$ cat src/rtl/mmu_arbiter_pkg.sv
// Shared types and constants for the MMU port arbiter: request opcode encoding,
// FSM state codes and requester port ids.
package mmu_arbiter_pkg;
  localparam int MEM_OPT_WIDTH = 2;
  localparam logic [MEM_OPT_WIDTH-1:0] MEM_OPT_NONE = '0;

  typedef enum logic [1:0] {
    MMU_ARB_IDLE  = 2'd0,
    MMU_ARB_ISSUE = 2'd1,
    MMU_ARB_WAIT  = 2'd2
  } arb_state_e;

  localparam logic ARB_PORT_IFU = 1'b0;
  localparam logic ARB_PORT_MEM = 1'b1;
endpackage

$ cat src/rtl/mmu_arb_req_slot.sv
// One requester slot: captures a one-cycle request pulse, holds it until the
// arbiter completes it, and keeps the read data returned by that completion.
module mmu_arb_req_slot
  import mmu_arbiter_pkg::*;
(
  input  logic                     clk,
  input  logic                     rst,
  input  logic [31:0]              req_addr,
  input  logic [31:0]              req_data,
  input  logic [MEM_OPT_WIDTH-1:0] req_opt,
  input  logic                     done,
  input  logic [31:0]              ret_data,
  output logic                     cand,
  output logic [31:0]              sel_addr,
  output logic [31:0]              sel_data,
  output logic [MEM_OPT_WIDTH-1:0] sel_opt,
  output logic                     busy,
  output logic [31:0]              data_in
);
  logic [31:0]              addr_q, addr_d, data_q, data_d, ret_q, ret_d;
  logic [MEM_OPT_WIDTH-1:0] opt_q, opt_d;
  logic                     pend_q, pend_d, busy_q, busy_d, cap;

  // A pulse while busy is a protocol violation and is dropped.
  assign cap = (req_opt != MEM_OPT_NONE) && !busy_q;

  always_comb begin
    addr_d = addr_q;
    data_d = data_q;
    opt_d  = opt_q;
    pend_d = pend_q;
    busy_d = busy_q;
    ret_d  = ret_q;
    if (cap) begin
      addr_d = req_addr;
      data_d = req_data;
      opt_d  = req_opt;
      pend_d = 1'b1;
      busy_d = 1'b1;
    end
    if (done) begin
      pend_d = 1'b0;
      busy_d = 1'b0;
      ret_d  = ret_data;
    end
  end

  always_ff @(posedge clk or negedge rst) begin
    if (!rst) begin
      addr_q <= '0;
      data_q <= '0;
      opt_q  <= MEM_OPT_NONE;
      pend_q <= 1'b0;
      busy_q <= 1'b0;
      ret_q  <= '0;
    end else begin
      addr_q <= addr_d;
      data_q <= data_d;
      opt_q  <= opt_d;
      pend_q <= pend_d;
      busy_q <= busy_d;
      ret_q  <= ret_d;
    end
  end

  // Same-edge bypass: a request captured this edge can be granted immediately.
  assign cand     = pend_q | cap;
  assign sel_addr = cap ? req_addr : addr_q;
  assign sel_data = cap ? req_data : data_q;
  assign sel_opt  = cap ? req_opt  : opt_q;
  assign busy     = busy_q;
  assign data_in  = ret_q;
endmodule

$ cat src/rtl/mmu_arbiter.sv
// Shares one MMU port between instruction fetch and the memory stage.
// Memory stage has priority; a starvation counter forces a fetch grant.
module mmu_arbiter
  import mmu_arbiter_pkg::*;
#(
  parameter int STARVE_LIMIT = 4
) (
  input  logic                     clk,
  input  logic                     rst,
  input  logic [31:0]              ifu_addr,
  input  logic [31:0]              ifu_data_out,
  input  logic [MEM_OPT_WIDTH-1:0] ifu_opt,
  output logic [31:0]              ifu_data_in,
  output logic                     ifu_busy,
  input  logic [31:0]              mem_addr,
  input  logic [31:0]              mem_data_out,
  input  logic [MEM_OPT_WIDTH-1:0] mem_opt,
  output logic [31:0]              mem_data_in,
  output logic                     mem_busy,
  output logic [31:0]              mmu_addr,
  output logic [31:0]              mmu_data_out,
  output logic [MEM_OPT_WIDTH-1:0] mmu_opt,
  input  logic [31:0]              mmu_data_in,
  input  logic                     mmu_busy
);
  localparam int CW = (STARVE_LIMIT > 0) ? $clog2(STARVE_LIMIT + 1) : 1;
  localparam logic [CW-1:0] LIM = CW'(STARVE_LIMIT);

  arb_state_e               state_q, state_d;
  logic                     gid_q, gid_d;
  logic [CW-1:0]            cnt_q, cnt_d;
  logic [31:0]              maddr_q, maddr_d, mdata_q, mdata_d;
  logic [MEM_OPT_WIDTH-1:0] mopt_q, mopt_d;

  logic                     ifu_cand, mem_cand, ifu_done, mem_done, grant_mem, starve;
  logic [31:0]              ifu_sa, ifu_sd, mem_sa, mem_sd;
  logic [MEM_OPT_WIDTH-1:0] ifu_so, mem_so;

  mmu_arb_req_slot u_ifu (
    .clk(clk), .rst(rst), .req_addr(ifu_addr), .req_data(ifu_data_out), .req_opt(ifu_opt),
    .done(ifu_done), .ret_data(mmu_data_in), .cand(ifu_cand), .sel_addr(ifu_sa),
    .sel_data(ifu_sd), .sel_opt(ifu_so), .busy(ifu_busy), .data_in(ifu_data_in)
  );

  mmu_arb_req_slot u_mem (
    .clk(clk), .rst(rst), .req_addr(mem_addr), .req_data(mem_data_out), .req_opt(mem_opt),
    .done(mem_done), .ret_data(mmu_data_in), .cand(mem_cand), .sel_addr(mem_sa),
    .sel_data(mem_sd), .sel_opt(mem_so), .busy(mem_busy), .data_in(mem_data_in)
  );

  assign starve    = (STARVE_LIMIT != 0) && (cnt_q == LIM);
  assign grant_mem = mem_cand && !(ifu_cand && starve);

  always_comb begin
    state_d  = state_q;
    gid_d    = gid_q;
    cnt_d    = cnt_q;
    maddr_d  = maddr_q;
    mdata_d  = mdata_q;
    mopt_d   = MEM_OPT_NONE;
    ifu_done = 1'b0;
    mem_done = 1'b0;
    if (!ifu_cand) cnt_d = '0;
    case (state_q)
      MMU_ARB_IDLE: begin
        if (ifu_cand || mem_cand) begin
          gid_d   = grant_mem ? ARB_PORT_MEM : ARB_PORT_IFU;
          maddr_d = grant_mem ? mem_sa : ifu_sa;
          mdata_d = grant_mem ? mem_sd : ifu_sd;
          mopt_d  = grant_mem ? mem_so : ifu_so;
          state_d = MMU_ARB_ISSUE;
          // Count mem wins that held off a waiting fetch; any fetch win resets.
          if (!grant_mem) cnt_d = '0;
          else if (ifu_cand && cnt_q != LIM) cnt_d = cnt_q + CW'(1);
        end
      end
      MMU_ARB_ISSUE: state_d = MMU_ARB_WAIT;
      MMU_ARB_WAIT: begin
        if (!mmu_busy) begin
          ifu_done = (gid_q == ARB_PORT_IFU);
          mem_done = (gid_q == ARB_PORT_MEM);
          state_d  = MMU_ARB_IDLE;
        end
      end
      default: state_d = MMU_ARB_IDLE;
    endcase
  end

  always_ff @(posedge clk or negedge rst) begin
    if (!rst) begin
      state_q <= MMU_ARB_IDLE;
      gid_q   <= ARB_PORT_IFU;
      cnt_q   <= '0;
      maddr_q <= '0;
      mdata_q <= '0;
      mopt_q  <= MEM_OPT_NONE;
    end else begin
      state_q <= state_d;
      gid_q   <= gid_d;
      cnt_q   <= cnt_d;
      maddr_q <= maddr_d;
      mdata_q <= mdata_d;
      mopt_q  <= mopt_d;
    end
  end

  assign mmu_addr     = maddr_q;
  assign mmu_data_out = mdata_q;
  assign mmu_opt      = mopt_q;
endmodule

$ cat config.mk
export PLATFORM = asap7
export DESIGN_NAME = mmu_arbiter
export DESIGN_NICKNAME = d
export VERILOG_FILES = /design/src/rtl/mmu_arbiter_pkg.sv /design/src/rtl/mmu_arb_req_slot.sv /design/src/rtl/mmu_arbiter.sv
export SDC_FILE = /design/constraint.sdc
export NUM_CORES = 1
export LEC_CHECK = 0
export ABC_CLOCK_PERIOD_IN_PS = 505
export BUFFER_PORTS_ARGS = -buffer_cell BUFx2_ASAP7_75t_R
export CAP_MARGIN = 20
export CELL_PAD_IN_SITES_DETAIL_PLACEMENT = 1
export CELL_PAD_IN_SITES_GLOBAL_PLACEMENT = 2
export CORE_ASPECT_RATIO = 2
export CORE_MARGIN = 0.75
export CORE_UTILIZATION = 35
export CORNER = WC
export CTS_BUF_LIST = BUFx4_ASAP7_75t_R BUFx8_ASAP7_75t_R
export DETAILED_ROUTE_END_ITERATION = 7
export PLACE_DENSITY = 0.77
export SETUP_SLACK_MARGIN = 20.0
export SLEW_MARGIN = 10
export SYNTH_ARGS = -nofsm -noshare
export SYNTH_HDL_FRONTEND = slang
export SYNTH_HIERARCHICAL = 1
export SYNTH_MINIMUM_KEEP_SIZE = 0
export SYNTH_SLANG_ARGS = --single-unit
$ cat constraint.sdc
# times in ps, capacitances in fF
create_clock -name clk -period 505 [get_ports clk]
set_clock_uncertainty 15 [all_clocks]
set_input_delay 0 -clock clk [delete_from_list [all_inputs] [get_ports clk]]
set_output_delay 0 -clock clk [all_outputs]
set_load 2 [all_outputs]
-- Word-level counts from Yosys, hierarchy flattened
Cells that the tools add are included.
- register bits: 270
- latch bits: 0
- RAM bits: 0
- bits in read-only memories: 0
- bits of input ports: 167
- output and inout port bits: 132
- word-level logic and storage cells: 70
- memories: 0
- add/subtract/negate cells: 1
- multipliers: 0
- divide/modulo/power cells: 0
- $lt $le $gt $ge: 0
- eq/ne operators: 6
- shift operators: 0
- muxes and demuxes: 28
- bitwise operators: 3
- reduce and logical (&&, ||, !) cells: 16
- operators with widths (kind ; count):
    2-to-1 mux 32 bit ; 6
    2-to-1 mux 3 bit ; 5
    2-to-1 mux 2 bit ; 7
    2-to-1 mux 1 bit ; 9
    nonzero test 2 bit ; 4
    one-hot mux 2 bit (3 select lines) ; 1
    logical AND 1 bit ; 5
    inequality test 2 bit (second input constant) ; 2
    AND reduction 2 bit ; 2
    adder 3 x 1 -> 3 bit (second input constant) ; 1
    equality test 3 bit (second input constant) ; 1
    zero test 1 bit ; 3
    inequality test 3 bit (second input constant) ; 1
    equality test 2 x 1 -> 1 bit (second input constant) ; 1
    equality test 2 bit (second input constant) ; 1
    zero test 2 bit ; 1
    bitwise OR 1 bit ; 2
    logical OR 1 bit ; 1
    inverter 1 bit ; 1

-- Logic depth before layout (Yosys ltp)
Gate-level depths: netlist of run 1.
- word-level depth: 9
- gate-level depth with buffers: 10
- mapped depth without buffers: 6

-- Cells and area by module
Netlist of run 1, hierarchy kept.
- modules (own cells, without submodules) (module ; instances ; cells an instance ; area an instance (sq um) ; sequential area each (sq um)):
    mmu_arb_req_slot ; 2 ; 354 ; 59.749 ; 37.529
    mmu_arbiter ; 1 ; 471 ; 62.723 ; 27.294

-- Least setup slack after synthesis of run 1
No wires, ideal clock.
- path kind: reg-to-reg
- start point: register u_ifu.pend_q
- end point: register mdata_q[22] (netlist: mmu_data_out[22])
- library setup time: 10.6 ps
- arrival: 484.0 ps
- required time: 479.4 ps
- path slack: -4.6 ps
- cell stages (with the launch flop): 11
- buffers on the path: 4
- period minus slack after synthesis: 509.6 ps
- cells stage by stage: DFFASRHQNx1 BUFx6f INVx1 OR3x1 AND2x4 AO31x2 BUFx6f BUFx3 OR3x1 OA211x2 BUFx6f
- cells in the longest elaborated chain, start to end: 7
- elaborated cells on any way between the ends: 10
- those cells by class: 2 x mux; 1 x bitwise; 7 x reduce/logical
- ends and longest elaborated chain (what ; line ; source):
    start: declaration ; mmu_arb_req_slot.sv:22 ; logic pend_q, pend_d, busy_q, busy_d, cap;
    start signal: assignment ; mmu_arb_req_slot.sv:60 ; pend_q <= pend_d;
    zero test 1 bit ; -- ;
    logical AND 1 bit ; -- ;
    bitwise OR 1 bit * ; mmu_arb_req_slot.sv:67 ; assign cand = pend_q | cap;
    net ifu_cand ; mmu_arbiter.sv:35 ; logic ifu_cand, mem_cand, ifu_done, mem_done, grant_mem, starve;
    logical AND 1 bit ; mmu_arbiter.sv:52 ; assign grant_mem = mem_cand && !(ifu_cand && starve);
    zero test 1 bit ; mmu_arbiter.sv:52 ;
    logical AND 1 bit ; mmu_arbiter.sv:52 ;
    2-to-1 mux 32 bit ; mmu_arbiter.sv:69 ; mdata_d = grant_mem ? mem_sd : ifu_sd;
    end signal: assignment ; mmu_arbiter.sv:102 ; mdata_q <= mdata_d;
    end: declaration ; mmu_arbiter.sv:32 ; logic [31:0] maddr_q, maddr_d, mdata_q, mdata_d;
The timed path passes the listed nets; every way through them passes the cells marked *.
A chain may end at the register's enable or synchronous reset.

-- Worst setup path after layout of run 1
- start point: register state_q[0]
- end point: register u_mem.ret_q[24] (netlist: u_mem/data_in[24])
- cells in the longest elaborated chain, start to end: 2
- ends and longest elaborated chain (what ; line ; source):
    start: declaration ; mmu_arbiter.sv:29 ; arb_state_e state_q, state_d;
    start signal: assignment ; mmu_arbiter.sv:98 ; state_q <= state_d;
    equality test 2 bit ; mmu_arbiter.sv:64 ; case (state_q)
    2-to-1 mux 1 bit ; mmu_arbiter.sv:64 ;
    net mem_done ; mmu_arbiter.sv:35 ;
    end signal: assignment ; mmu_arb_req_slot.sv:62 ; ret_q <= ret_d;
    end: declaration ; mmu_arb_req_slot.sv:20 ; logic [31:0] addr_q, addr_d, data_q, data_d, ret_q, ret_d;
The timed path passes the listed nets, and every way through them passes these cells.

==> results of run 1 <==
==> metrics by stage <==
step           utilization [%]  total power, mW  area (um^2)  worst slack (ps)  std cells
2_1_floorplan                -            1.926        194.1             20.24       1446
3_3_place_gp             41.06            1.988        212.3             37.75       1876
3_5_place_dp             41.06            2.002        212.3             29.17       1876
4_1_cts                  48.07            2.555        248.5             23.16       2316
5_1_grt                  54.50            2.761        281.8             8.863       2772
6_report                 54.50            2.665        281.8             22.37       2772
==> cells in the mapped netlist <==
cell type / n
AOI21x1: 4
BUFx4f: 2
AO31x2: 1
NAND2x1: 132
AO32x1: 2
INVx1: 143
DFFASRHQNx1: 270
OAI22x1: 1
AND2x4: 2
AND2x2: 70
BUFx6f: 46
OR3x1: 130
AND4x1: 2
AND3x1: 3
OAI21x1: 3
OA211x2: 64
XOR2x2: 1
BUFx3: 50
AO21x1: 69
BUFx2: 45
OA21x2: 134
OA31x2: 1
OR4x1: 1
TIEHIx1: 3
==> logic make-up (layout without fill, tap and decap cells) <==
group                  after synthesis  in the layout  synth area share (%)
AND/OR/NAND/NOR                    340            340                 16.41
buffers and inverters              286           1374                 11.44
AO/OA/AOI/OAI                      279            279                 15.82
flip-flops                         270            270                 56.17
other                                3            270               0.07201
XOR/XNOR                             1              1               0.08801
==> routing by layer <==
layer  up-vias  track usage (%)  wire length (um)
M5           0            2.015               133
M2        9411            20.82              2045
M4         130            3.289               611
M6           0                0                 0
M1        6155                -                 -
M7           -                0                 0
M3        1054            22.17              3314
==> placed cells by master, fill, tap and decap left out <==
| master | instances |
|---|---|
| BUFx2 | 1145 |
| DFFASRHQNx1 | 270 |
| TIEHIx1 | 270 |
| INVx1 | 139 |
| OA21x2 | 134 |
| NAND2x1 | 132 |
| OR3x1 | 129 |
| AND2x2 | 70 |
| AO21x1 | 69 |
| OA211x2 | 64 |
| BUFx8 | 38 |
| BUFx6f | 13 |
| BUFx4 | 12 |
| BUFx3 | 9 |
| BUFx5 | 9 |
| INVx2 | 5 |
| AOI21x1 | 4 |
| AND3x1 | 3 |
| OAI21x1 | 3 |
| INVx3 | 3 |
| AND2x4 | 2 |
| AO32x1 | 2 |
| AND4x1 | 2 |
| OA31x2 | 1 |
| AO31x2 | 1 |
| OR4x1 | 1 |
| XOR2x2 | 1 |
| OAI22x1 | 1 |
| INVx6 | 1 |
| OR3x2 | 1 |
==> where the power goes <==
| group | switching (mW) | internal, mW |
|---|---|---|
| registers | 0.0963 | 0.851 |
| logic | 0.617 | 0.699 |
| clock network | 0.176 | 0.223 |
==> timing repair <==
action,in CTS,in global routing
endpoints found under the setup margin,0,33
hold buffers,387,455
hold endpoints to repair,493,204
setup buffers,0,1
==> flip-flops by register name (all words and copies together), names as in the netlist <==
signal         cells
mmu_addr          32
mmu_data_out      32
u_ifu/addr_q      32
u_ifu/data_in     32
u_ifu/data_q      32
u_mem/addr_q      32
u_mem/data_in     32
u_mem/data_q      32
cnt_q              3
mmu_opt            2
state_q            2
u_ifu/opt_q        2
u_mem/opt_q        2
gid_q              1
u_ifu/pend_q       1
u_mem/pend_q       1
==> worst max-delay path, cell delays in order (launching register included) <==
cell         delay, ps
DFFASRHQNx1        112
INVx1               32
OR4x1               61
INVx1               27
BUFx3               74
AND2x2              49
BUFx2               27
AO21x1              22
BUFx2               27
==> how the worst max path moves through the flow <==
stage,start,endpoint,slack (ps),depth (start not counted)
global route,state_q[0]$_DFFE_PN0P_,u_mem/data_in[24]$_DFFE_PN0P_,9,8
detailed placement,u_ifu/pend_q$_DFFE_PN0P_,mmu_addr[21]$_DFFE_PN0P_,29,7
CTS,u_ifu/pend_q$_DFFE_PN0P_,mmu_addr[21]$_DFFE_PN0P_,23,7
finish,state_q[0]$_DFFE_PN0P_,u_mem/data_in[24]$_DFFE_PN0P_,22,8
global placement,u_ifu/pend_q$_DFFE_PN0P_,mmu_addr[16]$_DFFE_PN0P_,38,7
floorplan,u_ifu/pend_q$_DFFE_PN0P_,mmu_data_out[22]$_DFFE_PN0P_,20,10
==> layout make-up <==
class / instances / area [um^2]
Fill cell: 3901 / 235.2
Tap cell: 238 / 6.940
Inverter: 143 / 6.342
Multi-Input combinational cell: 620 / 58.90
Tie cell: 270 / 11.81
Clock buffer: 48 / 7.523
Timing Repair Buffer: 1178 / 87.55
Sequential cell: 270 / 102.4
Clock inverter: 5 / 0.3645
==> run metrics, run 1 <==
synthesized area per cell ~0.15 um^2; worst setup path category reg2reg; total gr overflow 0; Hold Fails Final Rpt 0; total core area 517.0 um^2; crit start category flop; RSZ-0062 raised after global routing false; slew of the pin with the lowest slew margin 220.8 ps; drt drc 0; Critical Path AT 561 ps; GRT Util Overall approximately a tenth; CTS Buf Count 31; pin count of the biggest net entering global routing 62; Final period util between 90% and 100%; Netlist cell types 24; first-pass detailed-route iteration total 4; Hold Path End u_ifu/addr_q[6]$_DFF_PN0_; R2R Setup Slk approximately 22 ps; TritonCTS clock tree done; final setup TNS 0 ps; vias in the first global route 14,240; synth warn 34; routability cong. 0.5358; Starting Density 35.24%; worst hold path depth 6; DR WL/cell approximately 2.2 um; maximum VDD drop 4072 uV; CP required 584 ps; die area 595.5 um^2; Die Y 33.77 um; synth top area cells DFFASRHQNx1 56%, OA21x2 7.5%, NAND2x1 6.3%; max_slew headroom 31.01%; Worst setup EP type flop; CTS root buffer BUFx8; global-route wire length before repair around 7600 um; share of layout cells above drive strength 1 59.55%; cell taking the most area after synthesis DFFASRHQNx1; Num Clock Sinks 270; Max-cap violations 0; Hold Crit Start ifu_addr[6]; Max Buffers Root-to-Sink 3; share of the synthesized area in the top cell type between 50% and 60%; Die W 17.63 um; final hold slack ~6.4 ps; ANT cells 0; reg2reg start state_q[0]$_DFFE_PN0P_; remaining antenna violation count after routing 0; final setup fails 0; status finished, final reports clean; std cell rows 119; Reg2Reg Depth 8; worst-skew pair later-pin latency 125 ps; fmax 2.072 GHz; IO buf count 298; Detailed Place HPWL about 3200 um; cells after synthesis roughly 1,200; clk slew on worst S/H paths 23 ps; Syn-to-layout area delta 54.64%; Post-Syn Area 182.2 um^2; leak pwr about 2900 nW; Final Max Slew Viols 0; reg2reg end u_mem/data_in[24]$_DFFE_PN0P_; Via Count 16,750; min Tclk post-route between 400 and 500 ps; Vias per Instance 6.043; Worst Hold Class in2reg; # H-tree levels 1; drt total wl 6104 um; nets 2,681; FF+latch count, synth 270; register area share after synthesis 56.17%; Max FO, Critical Path 31; IO Count about 300; DR iter-0 viols 230; PwrDens 9458 mW/mm^2
(Power assumes the default switching activity.)
==> run 2, diff against run 1 <==
- PLACE_DENSITY: 0.77 -> default
- PLACE_DENSITY_LB_ADDON: default -> 0.1
==> run metrics, run 2 (synthesis results as in run 1) <==
total gr overflow 0; DR WL/cell 1.979 um; Starting Density 35.24%; Max-cap violations 0; RSZ-0062 raised after global routing false; CP required between 500 and 600 ps; Vias per Instance 5.871; Hold Fails Final Rpt 0; CP delay by family, top simple AND/OR/NAND/NOR gates; fmax 2.051 GHz; Sw Share 32.50%; worst setup margin between 15 and 20 ps; # H-tree levels 1; critical path cell sequence INVx3 -> OR3x2 -> OAI21x1 -> BUFx8 -> OR3x1 -> OA211x2; most frequent cells in the layout 1,097 x BUFx2, 270 x DFFASRHQNx1, 270 x TIEHIx1, 139 x INVx1, 134 x OA21x2; Worst setup EP type flop; CP peak stage delay 103 ps; clk slew on worst S/H paths 24 ps; Via Count 15,990; nets ~2,600; CTS Buf Count 31; first-pass detailed-route iteration total 4; Final Max Slew Viols 0; Num Clock Sinks 270; Buf/Inv on CP 2; slew of the pin with the lowest slew margin 208.3 ps; Syn-to-layout area delta 52.75%; drt drc 0; DR iter-0 viols 208; share of layout cells above drive strength 1 approximately three fifths; Final period util 96.54%; M3 wire length 2837 um; worst-skew pair later-pin latency 123 ps; min Tclk post-route around 500 ps; Die Y 33.77 um; pin count of the biggest net entering global routing 63; die area around 600 um^2; commonest non-fill, non-tap cell in the layout BUFx2; post-place setup slack 33.51 ps; Die W 17.63 um; Reg power frac a little over a third; Int Pwr 1.767 mW; global-route wire length before repair about 7400 um; combinational share of power between 40% and 50%; Hold Crit Start mem_addr[25]; M2 wire length 1962 um; remaining antenna violation count after routing 0; Max FO, Critical Path between 50 and 60; Max Buffers Root-to-Sink 3; Detailed Place HPWL 3056 um; routability cong. ~0.53; CP max-delay cell DFFASRHQNx1; reg2reg start u_ifu/pend_q$_DFFE_PN0P_; CTS root buffer BUFx8; PwrDens 9418 mW/mm^2; drt total wl 5388 um; status finished, final reports clean; worst setup path category reg2reg; leak pwr 2798 nW; final setup fails 0; Critical Path AT between 500 and 600 ps; final hold slack 6.116 ps; total core area 517.0 um^2; max_slew headroom 34.92%; std cell rows 119; vias in the first global route around 14,000; TritonCTS clock tree done; switching pwr 0.8519 mW; GRT Util Overall 9.529%; final setup TNS 0 ps; Clock power frac 15.8%; IO Count 299; crit start category flop; maximum VDD drop 3636 uV; IO buf count 298; worst setup path startpoint u_ifu/pend_q$_DFFE_PN0P_; ANT cells 0; wire length on M4 469 um; Worst Hold Class in2reg
-- run 2: changes by cell type in the layout (fill, tap and decap cells not counted) --
cell / delta
INVx4: +1
BUFx2: -48
INVx6: -1
INVx2: +2
BUFx4: -4
BUFx8: +6
BUFx6f: -3
BUFx5: -2
-- run 2: timing repair --
item / CTS / global route
setup buffers: 0 / 1
hold buffers: 388 / 403
setup endpoints to repair: 0 / 43
endpoints found under the hold margin: 538 / 205
-- run 2: through the flow --
step                area (um^2)  utilization [%]  std cells  total power [mW]
floorplan                 194.1                -       1446             1.926
global placement          212.0            41.01       1875             1.981
detailed placement        212.0            41.01       1875             1.993
CTS                       248.9            48.13       2319             2.566
global route              278.3            53.84       2723             2.724
finish                    278.3            53.84       2723             2.622
-- run 2: tightest hold or removal path: stages --
cell and delay [ps]:
BUFx2 23, BUFx2 28, BUFx2 27, BUFx2 27, OA21x2 36, BUFx2 27
-- run 2: final timing paths --
path	slack, ps	depth (start not counted)	to
max	17	6	mmu_data_out[30]$_DFFE_PN0P_
min	6	6	u_mem/addr_q[25]$_DFF_PN0_
max reg2reg	17	6	mmu_data_out[30]$_DFFE_PN0P_
min reg2reg	77	1	gid_q$_DFFE_PN0P_
max in group asynchronous	262	8	mmu_data_out[0]$_DFFE_PN0P_
min in group asynchronous	25	6	u_ifu/addr_q[18]$_DFF_PN0_
-- run 2: layout make-up --
cell class / count / area, um^2
tap: 238 / 6.940
multi-input combinational: 620 / 58.90
inverter: 143 / 6.342
timing repair buffer: 1126 / 83.56
tie: 270 / 11.81
fill: 3938 / 238.7
clock buffer: 49 / 7.990
sequential: 270 / 102.4
clock inverter: 7 / 0.4520
-- run 2: metal layers --
layer  up-vias  global-route usage, %  part of all wire (%)
M1        6054                      -                     -
M2        8939                  21.00                    36
M3         868                  20.56                    53
M4         127                  2.982                   8.7
M5           0                  1.882                   2.2
M6           0                      0                     0
M7           -                      0                     0
-- run 2: power by group through the flow --
stage	Sequential [mW]	Combinational, mW	Clock [mW]
5_1_grt	0.953	1.33	0.440
6_report	0.942	1.26	0.415
2_1_floorplan	0.940	0.986	0
4_1_cts	0.940	1.20	0.423
3_5_place_dp	0.950	1.04	0
3_3_place_gp	0.947	1.03	0
==> run 3, diff against run 2 <==
- ABC_CLOCK_PERIOD_IN_PS: 505 -> 444
- SYNTH_HIERARCHICAL: 1 -> default
- SYNTH_MINIMUM_KEEP_SIZE: 0 -> default
- clock period: 505 -> 444 ps (I/O delays scaled with it)
==> run metrics, run 3 <==
Via Count around 18,000; Max FO, Critical Path 6; overall power 3.370 mW; Commonest cells post-synth 270 x DFFASRHQNx1, 257 x NAND2x1, 197 x OA21x2; most common cell in the netlist DFFASRHQNx1; remaining antenna violation count after routing 0; final setup fails 0; worst setup path category reg2reg; pin count of the biggest net entering global routing 56; combinational share of power 51.0%; grt M4 use 2.102%; most frequent cells in the layout 1,169 x BUFx2, 270 x DFFASRHQNx1, 270 x TIEHIx1, 232 x NAND2x1, 197 x OA21x2; synth top area cells DFFASRHQNx1 52%, NAND2x1 12%, OA21x2 10%; synthesized area per cell 0.1490 um^2; Sw Share between 30% and 40%; Vias per Instance 5.931; worst-skew pair later-pin latency 124 ps; leak pwr 3248 nW; commonest non-fill, non-tap cell in the layout BUFx2; final setup TNS 0 ps; Final Max Slew Viols 0; Syn-to-layout area delta 58.66%; Max Buffers Root-to-Sink 3; Die Y 34.92 um; DR WL/cell 2.087 um; routability cong. 0.5236; Num Clock Sinks between 200 and 300; vias in the first global route 15,360; Reg power frac between 30% and 40%; crit start category flop; main combinational cell family by area after synthesis compound AO/OA/AOI/OAI gates; simple-gate share of the synthesized area 15.74%; std cell rows 123; max_slew headroom between 40% and 50%; min Tclk post-route about 430 ps; Int Pwr 2.144 mW; Netlist cell types 30; GRT busiest layer M2; TritonCTS clock tree done; xor/xnor share of the synthesized area 0.08206%; Hold Fails Final Rpt 0; share of the synthesized area in the top cell type 52.37%; Detailed Place HPWL 3327 um; slew of the pin with the lowest slew margin 186.0 ps; Max-cap violations 0; # H-tree levels 1; Post-Place Cells slightly above 2,000; total core area 554.1 um^2; Starting Density 35.27%; asr flop ratio synth 100.0%; DR iter-0 viols 279; clk slew on worst S/H paths between 20 and 25 ps; M3 usage just over 20%; GRT Util Overall 9.634%; CTS Buf Count 31; drt drc 0; global-route wire length before repair roughly 8000 um; top_reg_cell synth DFFASRHQNx1; total gr overflow 0; register area share after synthesis 52.37%; CP max-delay cell DFFASRHQNx1; share of layout cells above drive strength 1 56.59%; Worst setup EP type flop; die area 635.8 um^2; ANT cells 0; IO Count 299; Compound-Gate Fraction of Synth Area 22.42%; drt total wl approximately 6200 um; Die W approximately 18 um; fmax 2.331 GHz; PwrDens 10,870 mW/mm^2; adder-cell share of the synthesized area 0%; switching pwr between 1 and 1.5 mW; CP peak stage delay roughly 95 ps; M2 usage 21.92%; RSZ-0062 raised after global routing true; first-pass detailed-route iteration total 4; maximum VDD drop around 5900 uV; FF+latch count, synth 270; Clock power frac about 14%; synth warn 1; cell taking the most area after synthesis DFFASRHQNx1; final cell count without fillers 2,978; critical path cell sequence BUFx3 -> OAI21x1 -> BUFx3 -> BUFx6f -> NAND2x1 -> OA21x2 -> BUFx2 -> NAND2x1 -> AOI22x1; Post-Syn Area 195.4 um^2; CP required 519 ps; CTS root buffer BUFx8; Critical Path AT a little over 500 ps; cells after synthesis roughly 1,300; nets 2,878; IO buf count around 300; Final period util 96.64%; status finished, final reports clean; Worst Hold Class in2reg
==> run 3: changes by cell type in the layout (fill, tap and decap cells not counted), sizes merged, moves of 59 or more <==
cell,before,now
AND2,72,9
AOI22,0,60
BUF,1175,1297
NAND2,132,257
NOR2,0,69
OA21,134,197
OA211,64,0
OAI21,3,62
OR3,130,2
==> run 3: what timing repair did <==
item                                    in CTS  in global routing
endpoints found under the setup margin      90                 64
endpoints found under the hold margin      539                206
pin swaps                                    1                 36
hold buffers                               421                420
setup buffers                                2                 41
gates cloned                                 1                 14
==> run 3: layer usage <==
metal | vias up | routed length, um
M1 | 6675 | -
M4 | 143 | 487
M7 | - | 0
M6 | 0 | 0
M3 | 905 | 3353
M5 | 0 | 135
M2 | 9940 | 2240
==> run 3: worst max-delay path, delay by kind of cell (launching register included) <==
| kind | cells | cell delay, ps |
|---|---|---|
| compound gates | 3 | 93 |
| simple gates | 2 | 36 |
| buf+inv | 4 | 154 |
| flops | 1 | 95 |
==> run 3: logic make-up (layout without fill, tap and decap cells) <==
logic type / after synthesis / after routing
AO/OA/AOI/OAI: 403 / 403
AND/OR/NAND/NOR: 348 / 348
buffers and inverters: 289 / 1440
flip-flops: 270 / 270
other: 1 / 270
XOR/XNOR: 1 / 1
==> run 3: power groups by stage <==
stage / Sequential (mW) / Clock (mW) / Combinational, mW
floorplan: 1.15 / 0 / 1.21
global placement: 1.17 / 0 / 1.43
detailed placement: 1.18 / 0 / 1.44
CTS: 1.17 / 0.479 / 1.55
global route: 1.20 / 0.500 / 1.81
finish: 1.18 / 0.473 / 1.72
==> run 3: layout make-up <==
cell class	instances	area (um^2)
multi-input combinational	752	76.31
sequential	270	102.4
clock inverter	3	0.1895
fill	4173	244.0
timing repair buffer	1246	97.95
inverter	140	6.269
clock buffer	51	8.048
tie	270	11.81
tap	246	7.173
==> run 3: worst paths after layout <==
kind / startpoint / end / slack, ps / cells past startpoint
setup reg to reg: u_ifu.pend_q$_DFFE_PN0P_ / mmu_addr[26]$_DFFE_PN0P_ / 15 / 9
hold reg to reg: mmu_addr[4]$_DFFE_PN0P_ / mmu_addr[4]$_DFFE_PN0P_ / 69 / 1
min in group asynchronous: rst / u_mem.data_in[18]$_DFFE_PN0P_ / 29 / 6
hold / removal: mem_addr[3] / mmu_addr[3]$_DFFE_PN0P_ / 6 / 7
setup / recovery: u_ifu.pend_q$_DFFE_PN0P_ / mmu_addr[26]$_DFFE_PN0P_ / 15 / 9
max in group asynchronous: rst / u_mem.addr_q[18]$_DFF_PN0_ / 212 / 7
==> run 3: per-stage QoR <==
stage               hold WS, ps  utilization (%)  cell area, um^2  worst slack, ps
global route             0.1913            55.96            310.1            4.831
global placement          6.316            41.69            231.0            12.01
floorplan                -43.25                -            207.2            37.23
finish                    6.115            55.96            310.1            14.93
CTS                      -107.3            48.87            270.8            20.17
detailed placement        5.568            41.69            231.0            3.596
